### src/rtl/mem_port_arbiter_if.sv
// ---------------------------------------------------------------------------
// mem_port_arbiter_if
//
// SRAM-like request/response channel: a level request with address and write
// fields, answered by an address-accept pulse and a later data/response pulse.
// The same bundle is used for the fetch side, the data side and the shared
// memory port, so the arbiter sees three instances of it.
//
// Signals
//   req      requester -> slave   request, held until data_ok
//   wr       requester -> slave   1 = write, 0 = read
//   wstrb    requester -> slave   byte write strobes
//   addr     requester -> slave   address
//   wdata    requester -> slave   write data
//   addr_ok  slave -> requester   address accepted
//   data_ok  slave -> requester   transaction complete / read data valid
//   rdata    slave -> requester   read data
//
// Modports
//   master   the side that issues requests
//   slave    the side that answers them
// ---------------------------------------------------------------------------
interface mem_port_arbiter_if #(
    parameter int ADDR_W = 32,
    parameter int DATA_W = 32
);
    logic              req;
    logic              wr;
    logic [3:0]        wstrb;
    logic [ADDR_W-1:0] addr;
    logic [DATA_W-1:0] wdata;
    logic              addr_ok;
    logic              data_ok;
    logic [DATA_W-1:0] rdata;

    modport master (
        output req, wr, wstrb, addr, wdata,
        input  addr_ok, data_ok, rdata
    );

    modport slave (
        input  req, wr, wstrb, addr, wdata,
        output addr_ok, data_ok, rdata
    );
endinterface

### src/rtl/mem_port_arbiter.sv
// ---------------------------------------------------------------------------
// mem_port_arbiter
//
// Shares the CPU's single SRAM-like memory port between instruction fetch and
// the MEM-stage data access. One transaction is outstanding at a time. The
// winner's address and write fields are captured at grant and held on the
// shared port until the transaction completes, so requesters may change or
// drop their inputs mid-flight (pipeline flush) without disturbing the port.
//
// Data requests win by default. A 2-bit streak counter counts consecutive
// data grants made while a fetch was waiting; when it reaches 2 the pending
// fetch wins the next grant, which bounds fetch starvation.
//
// Ports
//   clk        clock, rising edge
//   rst        asynchronous, active-high reset
//   inst_port  fetch requester (slave view; its write fields are ignored)
//   data_port  MEM-stage requester (slave view)
//   mem_port   shared memory port towards the bridge (master view)
//
// Timing
//   IDLE : grant cycle, port req=0
//   ADDR : port req=1 until addr_ok; addr_ok with data_ok completes at once
//   WAIT : port req=0, waiting for data_ok
//   Handshake pulses are routed combinationally to the owning requester only.
// ---------------------------------------------------------------------------
module mem_port_arbiter #(
    parameter int ADDR_W = 32,
    parameter int DATA_W = 32
) (
    input  logic                     clk,
    input  logic                     rst,
    mem_port_arbiter_if.slave        inst_port,
    mem_port_arbiter_if.slave        data_port,
    mem_port_arbiter_if.master       mem_port
);

    typedef enum logic [1:0] {
        IDLE = 2'd0,
        ADDR = 2'd1,
        WAIT = 2'd2
    } state_t;

    localparam logic       SEL_INST   = 1'b0;
    localparam logic       SEL_DATA   = 1'b1;
    localparam logic [1:0] STREAK_MAX = 2'd2;

    // ------------------------------------------------------------------
    // State and registered port fields
    // ------------------------------------------------------------------
    state_t            state_q,  state_d;
    logic              sel_q,    sel_d;
    logic [1:0]        streak_q, streak_d;
    logic              req_q,    req_d;
    logic              wr_q,     wr_d;
    logic [3:0]        wstrb_q,  wstrb_d;
    logic [ADDR_W-1:0] addr_q,   addr_d;
    logic [DATA_W-1:0] wdata_q,  wdata_d;

    logic any_req;
    logic grant_data;
    logic own_addr_ok;
    logic own_data_ok;

    // The fetch side never writes; its write fields exist only because the
    // channel bundle is shared with the data side.
    logic unused_inst_fields;
    assign unused_inst_fields = ^{inst_port.wr, inst_port.wstrb, inst_port.wdata};

    assign any_req = inst_port.req | data_port.req;

    // Data wins unless it is absent, or the fetch has already waited out
    // two data grants in a row.
    assign grant_data = data_port.req & ~(inst_port.req & (streak_q == STREAK_MAX));

    // ------------------------------------------------------------------
    // Next-state logic
    // ------------------------------------------------------------------
    always_comb begin
        // NOTE: every signal written here gets a default first, so no path
        // leaves one unassigned and no latch is inferred.
        state_d     = state_q;
        sel_d       = sel_q;
        streak_d    = streak_q;
        req_d       = req_q;
        wr_d        = wr_q;
        wstrb_d     = wstrb_q;
        addr_d      = addr_q;
        wdata_d     = wdata_q;
        own_addr_ok = 1'b0;
        own_data_ok = 1'b0;

        case (state_q)
            IDLE: begin
                if (any_req) begin
                    state_d = ADDR;
                    req_d   = 1'b1;
                    if (grant_data) begin
                        sel_d   = SEL_DATA;
                        addr_d  = data_port.addr;
                        wr_d    = data_port.wr;
                        wstrb_d = data_port.wr ? data_port.wstrb : 4'b0000;
                        wdata_d = data_port.wdata;
                        // Only data grants that bypass a waiting fetch count
                        // towards the streak.
                        if (inst_port.req) begin
                            streak_d = (streak_q == STREAK_MAX) ? STREAK_MAX
                                                                : streak_q + 2'd1;
                        end else begin
                            streak_d = 2'd0;
                        end
                    end else begin
                        sel_d    = SEL_INST;
                        addr_d   = inst_port.addr;
                        wr_d     = 1'b0;
                        wstrb_d  = 4'b0000;
                        wdata_d  = '0;
                        streak_d = 2'd0;
                    end
                end
            end

            ADDR: begin
                // A response without an address accept is not meaningful yet.
                if (mem_port.addr_ok) begin
                    own_addr_ok = 1'b1;
                    req_d       = 1'b0;
                    if (mem_port.data_ok) begin
                        own_data_ok = 1'b1;
                        state_d     = IDLE;
                    end else begin
                        state_d = WAIT;
                    end
                end
            end

            WAIT: begin
                if (mem_port.data_ok) begin
                    own_data_ok = 1'b1;
                    state_d     = IDLE;
                end
            end

            default: begin
                state_d = IDLE;
                req_d   = 1'b0;
            end
        endcase
    end

    // ------------------------------------------------------------------
    // Registers
    // ------------------------------------------------------------------
    always_ff @(posedge clk or posedge rst) begin
        if (rst) begin
            state_q  <= IDLE;
            sel_q    <= SEL_INST;
            streak_q <= 2'd0;
            req_q    <= 1'b0;
            wr_q     <= 1'b0;
            wstrb_q  <= 4'b0000;
            addr_q   <= '0;
            wdata_q  <= '0;
        end else begin
            // NOTE: non-blocking assignments so every flop samples the
            // pre-edge values regardless of statement order.
            state_q  <= state_d;
            sel_q    <= sel_d;
            streak_q <= streak_d;
            req_q    <= req_d;
            wr_q     <= wr_d;
            wstrb_q  <= wstrb_d;
            addr_q   <= addr_d;
            wdata_q  <= wdata_d;
        end
    end

    // ------------------------------------------------------------------
    // Outputs
    // ------------------------------------------------------------------
    assign mem_port.req   = req_q;
    assign mem_port.wr    = wr_q;
    assign mem_port.wstrb = wstrb_q;
    assign mem_port.addr  = addr_q;
    assign mem_port.wdata = wdata_q;

    // Handshakes go to the owner only; state_q resets asynchronously, so
    // these drop immediately on reset as well.
    assign inst_port.addr_ok = own_addr_ok & (sel_q == SEL_INST);
    assign inst_port.data_ok = own_data_ok & (sel_q == SEL_INST);
    assign data_port.addr_ok = own_addr_ok & (sel_q == SEL_DATA);
    assign data_port.data_ok = own_data_ok & (sel_q == SEL_DATA);

    // Read data is broadcast; each requester qualifies it with its data_ok.
    assign inst_port.rdata = mem_port.rdata;
    assign data_port.rdata = mem_port.rdata;

endmodule

### src/flat_wrapper.sv
// flat-port wrapper written by rule: the top's interface ports become plain ports
module mem_port_arbiter_flat 
#(
    parameter int ADDR_W = 32,
    parameter int DATA_W = 32
)
  (clk, rst, inst_port_req, inst_port_wr, inst_port_wstrb, inst_port_addr, inst_port_wdata, inst_port_addr_ok, inst_port_data_ok, inst_port_rdata, data_port_req, data_port_wr, data_port_wstrb, data_port_addr, data_port_wdata, data_port_addr_ok, data_port_data_ok, data_port_rdata, mem_port_req, mem_port_wr, mem_port_wstrb, mem_port_addr, mem_port_wdata, mem_port_addr_ok, mem_port_data_ok, mem_port_rdata);
  mem_port_arbiter_if #(.ADDR_W(ADDR_W), .DATA_W(DATA_W)) inst_port_i ();
  mem_port_arbiter_if #(.ADDR_W(ADDR_W), .DATA_W(DATA_W)) data_port_i ();
  mem_port_arbiter_if #(.ADDR_W(ADDR_W), .DATA_W(DATA_W)) mem_port_i ();
  input  logic clk;
  input  logic rst;
  input wire logic [$bits(inst_port_i.req)-1:0] inst_port_req;
  input wire logic [$bits(inst_port_i.wr)-1:0] inst_port_wr;
  input wire logic [$bits(inst_port_i.wstrb)-1:0] inst_port_wstrb;
  input wire logic [$bits(inst_port_i.addr)-1:0] inst_port_addr;
  input wire logic [$bits(inst_port_i.wdata)-1:0] inst_port_wdata;
  output wire logic [$bits(inst_port_i.addr_ok)-1:0] inst_port_addr_ok;
  output wire logic [$bits(inst_port_i.data_ok)-1:0] inst_port_data_ok;
  output wire logic [$bits(inst_port_i.rdata)-1:0] inst_port_rdata;
  input wire logic [$bits(data_port_i.req)-1:0] data_port_req;
  input wire logic [$bits(data_port_i.wr)-1:0] data_port_wr;
  input wire logic [$bits(data_port_i.wstrb)-1:0] data_port_wstrb;
  input wire logic [$bits(data_port_i.addr)-1:0] data_port_addr;
  input wire logic [$bits(data_port_i.wdata)-1:0] data_port_wdata;
  output wire logic [$bits(data_port_i.addr_ok)-1:0] data_port_addr_ok;
  output wire logic [$bits(data_port_i.data_ok)-1:0] data_port_data_ok;
  output wire logic [$bits(data_port_i.rdata)-1:0] data_port_rdata;
  output wire logic [$bits(mem_port_i.req)-1:0] mem_port_req;
  output wire logic [$bits(mem_port_i.wr)-1:0] mem_port_wr;
  output wire logic [$bits(mem_port_i.wstrb)-1:0] mem_port_wstrb;
  output wire logic [$bits(mem_port_i.addr)-1:0] mem_port_addr;
  output wire logic [$bits(mem_port_i.wdata)-1:0] mem_port_wdata;
  input wire logic [$bits(mem_port_i.addr_ok)-1:0] mem_port_addr_ok;
  input wire logic [$bits(mem_port_i.data_ok)-1:0] mem_port_data_ok;
  input wire logic [$bits(mem_port_i.rdata)-1:0] mem_port_rdata;
  assign inst_port_i.req = inst_port_req;
  assign inst_port_i.wr = inst_port_wr;
  assign inst_port_i.wstrb = inst_port_wstrb;
  assign inst_port_i.addr = inst_port_addr;
  assign inst_port_i.wdata = inst_port_wdata;
  assign inst_port_addr_ok = inst_port_i.addr_ok;
  assign inst_port_data_ok = inst_port_i.data_ok;
  assign inst_port_rdata = inst_port_i.rdata;
  assign data_port_i.req = data_port_req;
  assign data_port_i.wr = data_port_wr;
  assign data_port_i.wstrb = data_port_wstrb;
  assign data_port_i.addr = data_port_addr;
  assign data_port_i.wdata = data_port_wdata;
  assign data_port_addr_ok = data_port_i.addr_ok;
  assign data_port_data_ok = data_port_i.data_ok;
  assign data_port_rdata = data_port_i.rdata;
  assign mem_port_req = mem_port_i.req;
  assign mem_port_wr = mem_port_i.wr;
  assign mem_port_wstrb = mem_port_i.wstrb;
  assign mem_port_addr = mem_port_i.addr;
  assign mem_port_wdata = mem_port_i.wdata;
  assign mem_port_i.addr_ok = mem_port_addr_ok;
  assign mem_port_i.data_ok = mem_port_data_ok;
  assign mem_port_i.rdata = mem_port_rdata;
  mem_port_arbiter #(.ADDR_W(ADDR_W), .DATA_W(DATA_W)) u_core (.clk(clk), .rst(rst), .inst_port(inst_port_i), .data_port(data_port_i), .mem_port(mem_port_i));
endmodule
### config.mk
export PLATFORM = ihp-sg13g2
export DESIGN_NAME = mem_port_arbiter_flat
export DESIGN_NICKNAME = d
export VERILOG_FILES = /design/src/rtl/mem_port_arbiter_if.sv /design/src/rtl/mem_port_arbiter.sv /design/src/flat_wrapper.sv
export SDC_FILE = /design/constraint.sdc
export NUM_CORES = 1
export LEC_CHECK = 0
export ABC_CLOCK_PERIOD_IN_PS = 2000
export BUFFER_PORTS_ARGS = -buffer_cell sg13g2_buf_2
export CAP_MARGIN = 20
export CORE_AREA = 20 20 182 185
export DETAILED_ROUTE_END_ITERATION = 10
export DIE_AREA = 0 0 202 205
export PLACE_DENSITY_LB_ADDON = 0.08
export SYNTH_ARGS = -nofsm -noshare
export SYNTH_HDL_FRONTEND = slang
export SYNTH_SLANG_ARGS = --single-unit
### constraint.sdc
create_clock -name clk -period 2 [get_ports clk]
set_input_delay 0.1 -clock clk [delete_from_list [all_inputs] [get_ports clk]]
set_output_delay 0.1 -clock clk [all_outputs]
set_load 0.02 [all_outputs]
# Word-level counts from Yosys, hierarchy flattened
# Index checks and enable logic that the tools add are counted.
[op_classes] n_bitwise=10 eq_ne=6 n_mux=22 n_lt_le_gt_ge=0 n_reduce_logical=4 n_div=0 shift=0 n_addsub=1 n_mul=0
[op_table] op="32-bit two-way mux" n=2
[op_table] op="2-bit two-way mux" n=7
[op_table] op="1-bit two-way mux" n=8
[op_table] op="4-bit two-way mux" n=2
[op_table] op="1-bit AND" n=6
[op_table] op="2-bit one-hot mux with 3 select lines" n=1
[op_table] op="3-bit AND reduction" n=2
[op_table] op="2-bit == test (second input constant)" n=2
[op_table] op="2-bit != test (second input constant)" n=2
[op_table] op="1-bit NOT" n=3
[op_table] op="1-bit one-hot mux with 3 select lines" n=1
[op_table] op="2-bit by 1-bit adder with 2-bit output (second input constant)" n=1
[op_table] op="2-bit by 1-bit == test with 1-bit output (second input constant)" n=1
[op_table] op="2-bit logical NOT" n=1
[op_table] op="2-bit by 1-bit != test with 1-bit output (second input constant)" n=1
[op_table] op="1-bit one-hot mux with 2 select lines" n=1
[op_table] op="2-bit AND reduction" n=1
[op_table] op="1-bit bitwise OR" n=1
[word_totals] rom_bits=0 ff_bits=75 ram_bits=0 n_memories=0 wordCells=51 latchBits=0

# Logic depth before layout (Yosys ltp)
# Gate-level depths: netlist of run 1.
[logic_depth] depth_word=5 mapped_depth=7 depth_no_buf=3

# Worst setup path after synthesis of run 1
# OpenSTA, ideal clock, no wires.
[synth_path] path_type="register to register" startpoint="reg u_core.state_q[0]" endpoint="reg u_core.wstrb_q[0] (netlist: u_core.mem_port.wstrb[0])" synth_period_minus_slack_ns=0.900 t_required_ns=1.878 n_path_buf=3 slack_ns=1.100 t_arrival_ns=0.778 setup_ns=0.122 path_stages_with_launch=7 path_cell_list="dfrbpq_1 > nor2_1 > buf_2 > and2_1 > buf_4 > buf_8 > mux2_1"
[synth_via] elab_chain_cells=2
[synth_rtl] item="start: declaration" line="mem_port_arbiter.sv:51" source="state_t state_q, state_d;"
[synth_rtl] item="start signal: assignment" line="mem_port_arbiter.sv:167" source="state_q <= state_d;"
[synth_rtl] item="2-bit logical NOT" line="mem_port_arbiter.sv:93" source="case (state_q)"
[synth_rtl] item="2-bit AND reduction (no line)"
[synth_rtl] item="end signal: assignment" line="mem_port_arbiter.sv:172" source="wstrb_q <= wstrb_d;"
[synth_rtl] item="end: declaration" line="mem_port_arbiter.sv:56" source="logic [3:0] wstrb_q, wstrb_d;"
# No other way between the ends.
# A chain may end at the register's enable or synchronous reset.

# Worst setup path in the final report of run 1
[layout_path] startpoint="reg u_core.streak_q[0]" endpoint="reg u_core.wdata_q[5] (netlist: u_core.mem_port.wdata[5])"
[layout_via] elab_chain_cells=5
[layout_rtl] item="start: declaration" line="mem_port_arbiter.sv:53" source="logic [1:0] streak_q, streak_d;"
[layout_rtl] item="start signal: assignment" line="mem_port_arbiter.sv:169" source="streak_q <= streak_d;"
[layout_rtl] item="2-bit == test" line="mem_port_arbiter.sv:74" source="assign grant_data = data_port.req & ~(inst_port.req & (streak_q == STREAK_MAX));"
[layout_rtl] item="1-bit AND" line="mem_port_arbiter.sv:74"
[layout_rtl] item="1-bit NOT" line="mem_port_arbiter.sv:74"
[layout_rtl] item="1-bit AND" line="mem_port_arbiter.sv:74"
[layout_rtl] item="32-bit two-way mux" line="mem_port_arbiter.sv:98" source="if (grant_data) begin"
[layout_rtl] item="end signal: assignment" line="mem_port_arbiter.sv:174" source="wdata_q <= wdata_d;"
[layout_rtl] item="end: declaration" line="mem_port_arbiter.sv:58" source="logic [DATA_W-1:0] wdata_q, wdata_d;"
# No other way between the ends.

==> results of run 1 <==
==> worst max-delay path, delay by kind of cell (launching register included) <==
kind                   cells  cell delay, ns
flip-flops                 1            0.20
AND/OR/NAND/NOR            2            0.33
AO/OA/AOI/OAI              1            0.07
buffers and inverters      3            0.60
==> per-layer routing <==
metal	share of wire (%)	GRT usage [%]	up-vias
Metal1	-	-	2153
Metal2	51	17.01	1861
Metal3	48	12.10	47
Metal5	0	0	-
Metal4	1.4	0.3013	0
==> logic make-up (layout without fill, tap and decap cells) <==
family	after synthesis	count (layout)
AO/OA/AOI/OAI	137	137
buffers and inverters	213	424
flip-flops	75	75
multiplexers	5	5
AND/OR/NAND/NOR	84	84
==> power groups by stage <==
stage               clock network (mW)  registers, mW  logic, mW
finish                            1.71           3.25       2.19
global route                      1.82           3.32       2.45
CTS                               1.75           3.26       2.24
detailed placement                   0           3.27       2.19
global placement                     0           3.27       2.18
floorplan                            0           3.59      0.970
==> worst max path at each step <==
stage / start / end / slack (ns) / cells past startpoint
after detailed placement: u_core.streak_q[0] / u_core.mem_port.wdata[5] / 0.65 / 6
after floorplan: rst / u_core.mem_port.addr[0] / 0.39 / 1
after CTS: u_core.streak_q[0] / u_core.mem_port.addr[31] / 0.66 / 5
after global routing: u_core.streak_q[0] / u_core.mem_port.wdata[10] / 0.48 / 6
after global placement: u_core.streak_q[0] / u_core.mem_port.wdata[5] / 0.65 / 6
final: u_core.streak_q[0] / u_core.mem_port.wdata[5] / 0.66 / 6
==> layout make-up <==
cell class	instances	area (um^2)
Clock inverter	5	27.22
Sequential cell	75	3674
Clock buffer	17	749.3
Fill cell	1669	15290
Multi-Input combinational cell	226	2538
Timing Repair Buffer	299	2841
Inverter	103	560.7
==> state kept, by name, summed over array words and instances (netlist names) <==
name / count
u_core.mem_port.wdata: 32
u_core.state_q: 2
u_core.mem_port.addr: 32
u_core.sel_q: 1
u_core.streak_q: 2
u_core.mem_port.wr: 1
u_core.mem_port.req: 1
u_core.mem_port.wstrb: 4
==> repair_timing <==
action / CTS / global route
hold buffers: 35 / 0
setup buffers: 0 / 0
endpoints found under the hold margin: 35 / 0
==> layout by cell type (no fill, tap or decap), drive strengths merged, types with 5 or more instances in the layout <==
cell | synthesis | final
a22oi | 32 | 32
a221oi | 32 | 32
a21o | 34 | 34
buf | 110 | 281
dlygate4sd3 | 0 | 35
and2 | 35 | 35
o21ai | 36 | 36
inv | 103 | 108
nand4 | 33 | 33
mux2 | 5 | 5
dfrbpq | 75 | 75
==> impl_results.md, run 1 <==
- Post-Syn Instances: 514
- Slowest-stage cell, CP: buf_1
- Reg power frac: 45.4%
- Syn nets: 690
- FMAX: 745.5 MHz
- Avg WL per Cell: 30.79 um
- Power Density: 688.5 nW/um^2
- First drt pass iteration count: 4
- DP Cell Count: 668
- Cell chain of the critical path: nand3b_1, buf_1, buf_1, buf_1, nand4_1, o21ai_1
- R2R cell count: 6
- TAP cells: 0
- Share of cells above drive strength 1: 28.28%
- Global route overflow: 0
- Synth Warn #: 1
- Worst setup path class: reg2reg
- Top-count cell post-synth: inv_1
- Die width: 202 um
- Leakage power total: 1017 nW
- Synth cell types: 22
- Clock tree root driver cell: buf_8
- Die Y: 205 um
- Net switching fraction of the power: 28.75%
- Top post-synthesis cells by area: dfrbpq_1 (48%), buf_1 (8.1%), inv_1 (7.3%), a221oi_1 (6.0%), a21o_1 (5.6%)
- Clock power share: 23.9%
- Die ar.: 41410 um^2
- HP Start: inst_port_addr[19]
- Crit Path Max Fanout: 8
- Failing checks: fanout limit
- Initial antenna violation count: 0
- Hold Fails Final Rpt: 0
- Fin crit share: 67.07%
- Worst hold path cell count: 4
- Outcome: complete, but fails checks
- Critical Path RT: 2.16 ns
- Arrival time worst endpoint: 1.50 ns
- Post-Layout Cell Count: 725
- H-tree depth: 4
- Slew Limit Fails: 0
- P&R area growth vs syn: 34.98%
- RSZ-0062 raised after global routing: no
- Delay of the slowest critical-path stage: 0.21 ns
- CP Capture Type: register
- Area after DPL: 9043 um^2
- Post-route antenna net violation count: 0
- Clock buffer depth: 2
- CP most frequent cell: buf_1
- Max cap viols: 0
- Sw Pwr: 2.057 mW
- Post-DP HPWL: 18.19 mm
- Synthesized area: 7698 um^2
- Proportion of netlist area held by the largest area contributor: 47.73%
- Power consumption: 7.155 mW
- # diodes: 0
- R2r endpoint: u_core.mem_port.wdata[5]
- Fin nets: 898
- DRT iter0 DRCs: 153
- Hold WS: 0.03235 ns
- Reg2reg start: u_core.streak_q[0]
- Sequential share of the synthesized area: 47.73%
- Vias in the first global route: 4564
- Port bufs: 180
- Mux share of post-synthesis cell area: 1.179%
- Setup Viol. Count Final: 0
- Num ports: 314
- Final WS setup: 0.6586 ns
- CP Launch Type: register
- Row cnt: 42
- Vias per inst: 5.601
- Final wirelength: 22.32 mm
- Power share of the combinational group: 30.7%
- Simple logic cell fraction of the synthesized area: 11.03%
- Setup TNS Final: 0 ns
- Clock Latency Late Sink: 0.30 ns
- Hold Path Class: in2reg
- Initial core utilization: 29.98%
- Core Util, Final: 40.46%
- Gpl congestion: 0.5898
- Metal2 WL: 11.38 mm
- Complex-gate fraction of the synthesized area: 20.75%
- Design Area, Final: 10390 um^2
- Remaining DRCs: 0
- Register bit total from synthesis: 75
- Main synth FF type: dfrbpq_1
- Core Area: 25680 um^2
- CTS Buf Count: 17
- Post-place setup slack: 0.6527 ns
- Metal4 WL: 320 um
- CTS tree: built
- Post-route minimum period: 1.341 ns
- Post-CTS resize count: 0
- # clock sinks: 75
- Endpoint, Worst Hold: u_core.mem_port.addr[19]
- Post-synth top cells: inv_1 (103), buf_1 (86), dfrbpq_1 (75), o21ai_1 (36), and2_1 (35)
- Synth area leader: dfrbpq_1
- First-pass GRT wire length: 33.64 mm
- Aggregate global-route resource usage: 7.206%
- Clock skew: 0.01051 ns
- Worst slew margin: 86.39%
- Max IR drop VDD: 5.414 mV
- Via Count: 4061
- Worst-path clk slew: 0.03 ns
- Largest family of logic cells by synthesized area: compound AO/OA/AOI/OAI gates
- Metal3 WL: 10.62 mm
- Pin count of the biggest net entering global routing: 17
- Max-fanout violation count: 1
- R2R setup slack: 0.66 ns
- Internal power: 5.096 mW
- Worst-Margin Slew: 0.3412 ns
- Synthesized area per cell: 14.98 um^2
- Xor and xnor area share after synthesis: 0%
Note: power is estimated with default switching activity, not from simulation.
==> run 2, diff against run 1 <==
--- a/config.mk
+++ b/config.mk
@@ -5,7 +5,7 @@
 export SDC_FILE = /design/constraint.sdc
 export NUM_CORES = 1
 export LEC_CHECK = 0
-export ABC_CLOCK_PERIOD_IN_PS = 2000
+export ABC_CLOCK_PERIOD_IN_PS = 1200
 export BUFFER_PORTS_ARGS = -buffer_cell sg13g2_buf_2
 export CAP_MARGIN = 20
 export CORE_AREA = 20 20 182 185
==> constraint.sdc (replaced) <==
create_clock -name clk -period 1.2 [get_ports clk]
set_input_delay 0.06 -clock clk [delete_from_list [all_inputs] [get_ports clk]]
set_output_delay 0.06 -clock clk [all_outputs]
set_load 0.02 [all_outputs]
==> impl_results.md, run 2 (synthesis results as in run 1) <==
- Failing checks: fanout limit
- GRT Metal2 Usage: 16.43%
- # diodes: 0
- Gpl congestion: 0.5872
- Vias in the first global route: 4777
- Worst setup path class: reg2out
- Share of cells above drive strength 1: 30.36%
- Clock skew: 0.004584 ns
- Core Util, Final: 43.48%
- Arrival time worst endpoint: 1.05 ns
- CTS Buf Count: 17
- Register area: 3674 um^2
- Via Count: 4289
- Initial antenna violation count: 0
- H-tree depth: 4
- Initial core utilization: 29.98%
- Fin nets: 947
- FMAX: 904.0 MHz
- Power consumption: 12.17 mW
- Port bufs: 180
- Commonest non-fill, non-tap cells in the layout: buf_2 (201), inv_1 (107), dfrbpq_1 (75)
- Worst-Margin Slew: 0.2423 ns
- Post-DP HPWL: 18.32 mm
- Max cap viols: 0
- TAP cells: 0
- Max IR drop VDD: 12.10 mV
- Area after DPL: 9315 um^2
- Aggregate global-route resource usage: 7.230%
- Clock tree root driver cell: buf_8
- Setup TNS Final: 0 ns
- CP Capture Type: output pin
- Global route overflow: 0
- Core Area: 25680 um^2
- P&R area growth vs syn: 45.04%
- GRT Max-Usage Layer: Metal2
- Final WS setup: 0.09384 ns
- RSZ-0062 raised after global routing: no
- Die Y: 205 um
- First drt pass iteration count: 4
- Outcome: complete, but fails checks
- Remaining DRCs: 0
- Post-route antenna net violation count: 0
- Power Density: 1090 nW/um^2
- Num ports: 314
- Critical Path RT: 1.14 ns
- Final wirelength: 22.70 mm
- Max-fanout violation count: 1
- Area of the multi-input gates: 2549 um^2
- FILL cells: 1592
- Post-place setup slack: -0.1088 ns
- # clock sinks: 75
- Vias per inst: 5.541
- Row cnt: 42
- Metal4 Use GR: 0.4089%
- Avg WL per Cell: 29.33 um
- Design Area, Final: 11170 um^2
- Pin count of the biggest net entering global routing: 17
- Worst-path clk slew: 0.03 ns
- Commonest non-fill, non-tap cell in the layout: buf_2
- Hold Fails Final Rpt: 0
- CP Launch Type: register
- DRT iter0 DRCs: 174
- Hold Path Class: in2reg
- Clock buffer depth: 2
- First-pass GRT wire length: 33.69 mm
- Clock Latency Late Sink: 0.29 ns
- Die width: 202 um
- Slew Limit Fails: 0
- Leakage power total: 989.0 nW
- Fin crit share: 92.18%
- Setup Viol. Count Final: 0
- Grt Metal3 use: 12.54%
- Worst slew margin: 90.33%
- CTS tree: built
- Post-route minimum period: 1.106 ns
- Die ar.: 41410 um^2
- Crit Path Max Fanout: 5
[run 2: cell types whose count changed in the layout (fill, tap and decap cells not counted), sizes merged]
cell         before  now
buf             281  301
dlygate4sd3      35   64
[run 2: critical path, stage by stage, from the launching register on]
cell and delay, ns:
dfrbpq_1 0.18, buf_2 0.09, nand3b_1 0.17, buf_1 0.11
nor2_1 0.08, buf_2 0.12
[run 2: layer usage]
metal	routed length [um]	up-vias	share of wire, %
Metal5	7	-	0.031
Metal4	436	2	1.9
Metal3	10870	71	48
Metal2	11380	1951	50
Metal1	-	2265	-
[run 2: worst paths after layout]
kind                                          from                        end  slack (ns)  cells after the start
max                              u_core.state_q[1]          data_port_addr_ok        0.09                      5
max in group asynchronous                      rst  u_core.mem_port.wdata[31]        0.75                      4
min                              inst_port_addr[5]    u_core.mem_port.addr[5]       0.008                      4
max reg2reg                     u_core.streak_q[0]   u_core.mem_port.wdata[0]        0.11                      6
min in group asynchronous                      rst   u_core.mem_port.wdata[9]        0.03                      2
min reg2reg                u_core.mem_port.addr[1]    u_core.mem_port.addr[1]        0.30                      2
[run 2: layout make-up]
type | count | area share, %
repair buffers | 348 | 32.27
inverters | 103 | 5.037
multi-input cells | 226 | 22.83
flip-flops and latches | 75 | 32.91
clock buffers | 17 | 6.711
clock inverters | 5 | 0.2437
[run 2: metrics by stage]
stage | std cells | hold WS, ns
detailed placement | 686 | 0.1201
global route | 774 | 0.006285
floorplan | 514 | 0.1127
finish | 774 | 0.007630
global placement | 683 | 0.1201
CTS | 771 | 0.001362
[run 2: power breakdown]
part / internal, mW / total, mW / switching (mW)
clock: 2.00 / 2.87 / 0.866
sequential: 5.00 / 5.40 / 0.403
combinational: 1.69 / 3.90 / 2.21
[run 2: timing repair]
item	in CTS	in global routing
pin swaps	0	1
setup endpoints to repair	8	10
setup buffers	0	2
endpoints found under the hold margin	63	1
gates resized for setup	1	4
hold buffers	63	1
==> run 3, diff against run 2 <==
==> constraint.sdc (replaced) <==
create_clock -name clk -period 1.2 [get_ports clk]
set_input_delay 0.24 -clock clk [delete_from_list [all_inputs] [get_ports clk]]
set_output_delay 0.24 -clock clk [all_outputs]
set_load 0.02 [all_outputs]
==> impl_results.md, run 3 (synthesis results as in run 1) <==
- Failing checks: fanout limit, setup timing
- Die ar.: 41410 um^2
- Setup Viol. Count Final: 4
- Max-fanout violation count: 1
- Die width: 202 um
- Commonest non-fill, non-tap cells in the layout: buf_2 (203), inv_1 (107), dfrbpq_1 (73)
- TAP cells: 0
- Clock power share: 23.7%
- Worst hold path cell count: 2
- Slew Limit Fails: 0
- Reg power frac: 44.6%
- Crit Path Max Fanout: 3
- Arrival time worst endpoint: 1.00 ns
- Critical Path RT: 0.96 ns
- Reg2reg start: u_core.state_q[1]
- Global route overflow: 0
- Max cap viols: 0
- Endpoint, Worst Hold: u_core.state_q[1]
- Power share of the combinational group: 31.6%
- Metal4 Use GR: 0.3443%
- Cts hold-fix bufs: 0
- GRT Max-Usage Layer: Metal2
- P&R area growth vs syn: 32.24%
- Remaining DRCs: 0
- Max IR drop VDD: 11.74 mV
- CTS Buf Count: 17
- H-tree depth: 4
- Post-route minimum period: 1.239 ns
- Final WS setup: -0.03928 ns
- Post-route antenna net violation count: 0
- # clock sinks: 75
- HP Start: mem_port_data_ok
- Grt Metal3 use: 12.56%
- Internal power: 8.642 mW
- DRT iter0 DRCs: 175
- Aggregate global-route resource usage: 7.120%
- Worst setup path class: reg2out
- Clock tree root driver cell: buf_8
- R2R cell count: 7
- Num ports: 314
- Core Area: 25680 um^2
- Net switching fraction of the power: 28.56%
- First-pass GRT wire length: 33.00 mm
- First drt pass iteration count: 4
- Power consumption: 12.10 mW
- Commonest non-fill, non-tap cell in the layout: buf_2
- CTS tree: built
- Worst-path clk slew: 0.03 ns
- FMAX: 806.9 MHz
- CP Capture Type: output pin
- Hold Path Class: in2reg
- Vias in the first global route: 4667
- Row cnt: 42
- Leakage power total: 1025 nW
- Post-place setup slack: -0.04078 ns
- Final wirelength: 21.97 mm
- # diodes: 0
- Vias per inst: 5.797
- R2R setup slack: 0.08 ns
- Power Density: 1188 nW/um^2
- Pin count of the biggest net entering global routing: 17
- Gpl congestion: 0.5912
- Post-DP HPWL: 18.21 mm
- Area of the multi-input gates: 2547 um^2
- R2r endpoint: u_core.mem_port.wdata[9]
- FILL cells: 1683
- Fin nets: 878
- Fin crit share: 103.3%
- Die Y: 205 um
- Worst slew margin: 90.67%
- GRT Metal2 Usage: 15.97%
- Port bufs: 180
- Initial antenna violation count: 0
- Via Count: 4087
- Clock Latency Late Sink: 0.30 ns
- Avg WL per Cell: 31.17 um
- Clock buffer depth: 2
- Clock skew: 0.01353 ns
- Hold Fails Final Rpt: 0
- Share of cells above drive strength 1: 34.47%
- RSZ-0062 raised after global routing: yes
- Register area: 3678 um^2
- Worst-Margin Slew: 0.2339 ns
- Initial core utilization: 29.98%
- CP Launch Type: register
- Sw Pwr: 3.455 mW
- Outcome: complete, but fails checks
[run 3: area by class of cell]
cell class,instances,area share [%]
Multi-Input combinational cell,226,25.02
Clock inverter,5,0.2673
Clock buffer,17,7.361
Inverter,103,5.525
Sequential cell,75,36.13
Timing Repair Buffer,279,25.70
[run 3: how the worst max path moves through the flow]
| stage | endpoint | from | depth (start not counted) |
|---|---|---|---|
| 2_1_floorplan | u_core.mem_port.addr[0] | rst | 1 |
| 4_1_cts | inst_port_data_ok | u_core.state_q[1] | 5 |
| 6_report | inst_port_data_ok | u_core.state_q[1] | 5 |
| 5_1_grt | inst_port_data_ok | u_core.state_q[1] | 5 |
| 3_3_place_gp | u_core.mem_port.wdata[0] | inst_port_req | 7 |
| 3_5_place_dp | u_core.mem_port.wdata[25] | inst_port_req | 7 |
[run 3: through the flow]
stage / std cells / instance area (um^2) / setup TNS, ns / utilization, % / hold slack (ns)
after floorplan: 514 / 7700 / 0 / - / 0.2927
after global placement: 678 / 9301 / -0.05465 / 36.22 / 0.2870
after detailed placement: 679 / 9308 / -0.2320 / 36.24 / 0.2912
after CTS: 704 / 10140 / -0.2082 / 39.50 / 0.06584
after global routing: 705 / 10180 / -0.3714 / 39.64 / 0.07816
final: 705 / 10180 / -0.1190 / 39.64 / 0.07538
[run 3: power by group through the flow]
stage | combinational, mW | clock [mW] | sequential, mW
after global routing | 4.22 | 3.03 | 5.50
after floorplan | 1.62 | 0 | 5.97
after global placement | 3.80 | 0 | 5.44
after CTS | 3.87 | 2.93 | 5.42
final | 3.83 | 2.87 | 5.40
after detailed placement | 3.83 | 0 | 5.43
[run 3: critical path, cell delays in order, from the launching register on]
cell      delay (ns)
dfrbpq_2        0.19
buf_8           0.07
nand3b_1        0.14
a21oi_2         0.10
and2_1          0.12
buf_8           0.08
[run 3: what timing repair did]
item	4_1_cts	5_1_grt
endpoints found under the setup margin	4	28
setup buffers	3	1
gates resized for setup	5	8
pin swaps	4	3
[run 3: routing by layer]
| metal | share of wire [%] | wire (um) | vias up |
|---|---|---|---|
| Metal4 | 2.5 | 541 | 0 |
| Metal2 | 48 | 10540 | 1882 |
| Metal1 | - | - | 2124 |
| Metal5 | 0 | 0 | - |
| Metal3 | 50 | 10890 | 81 |
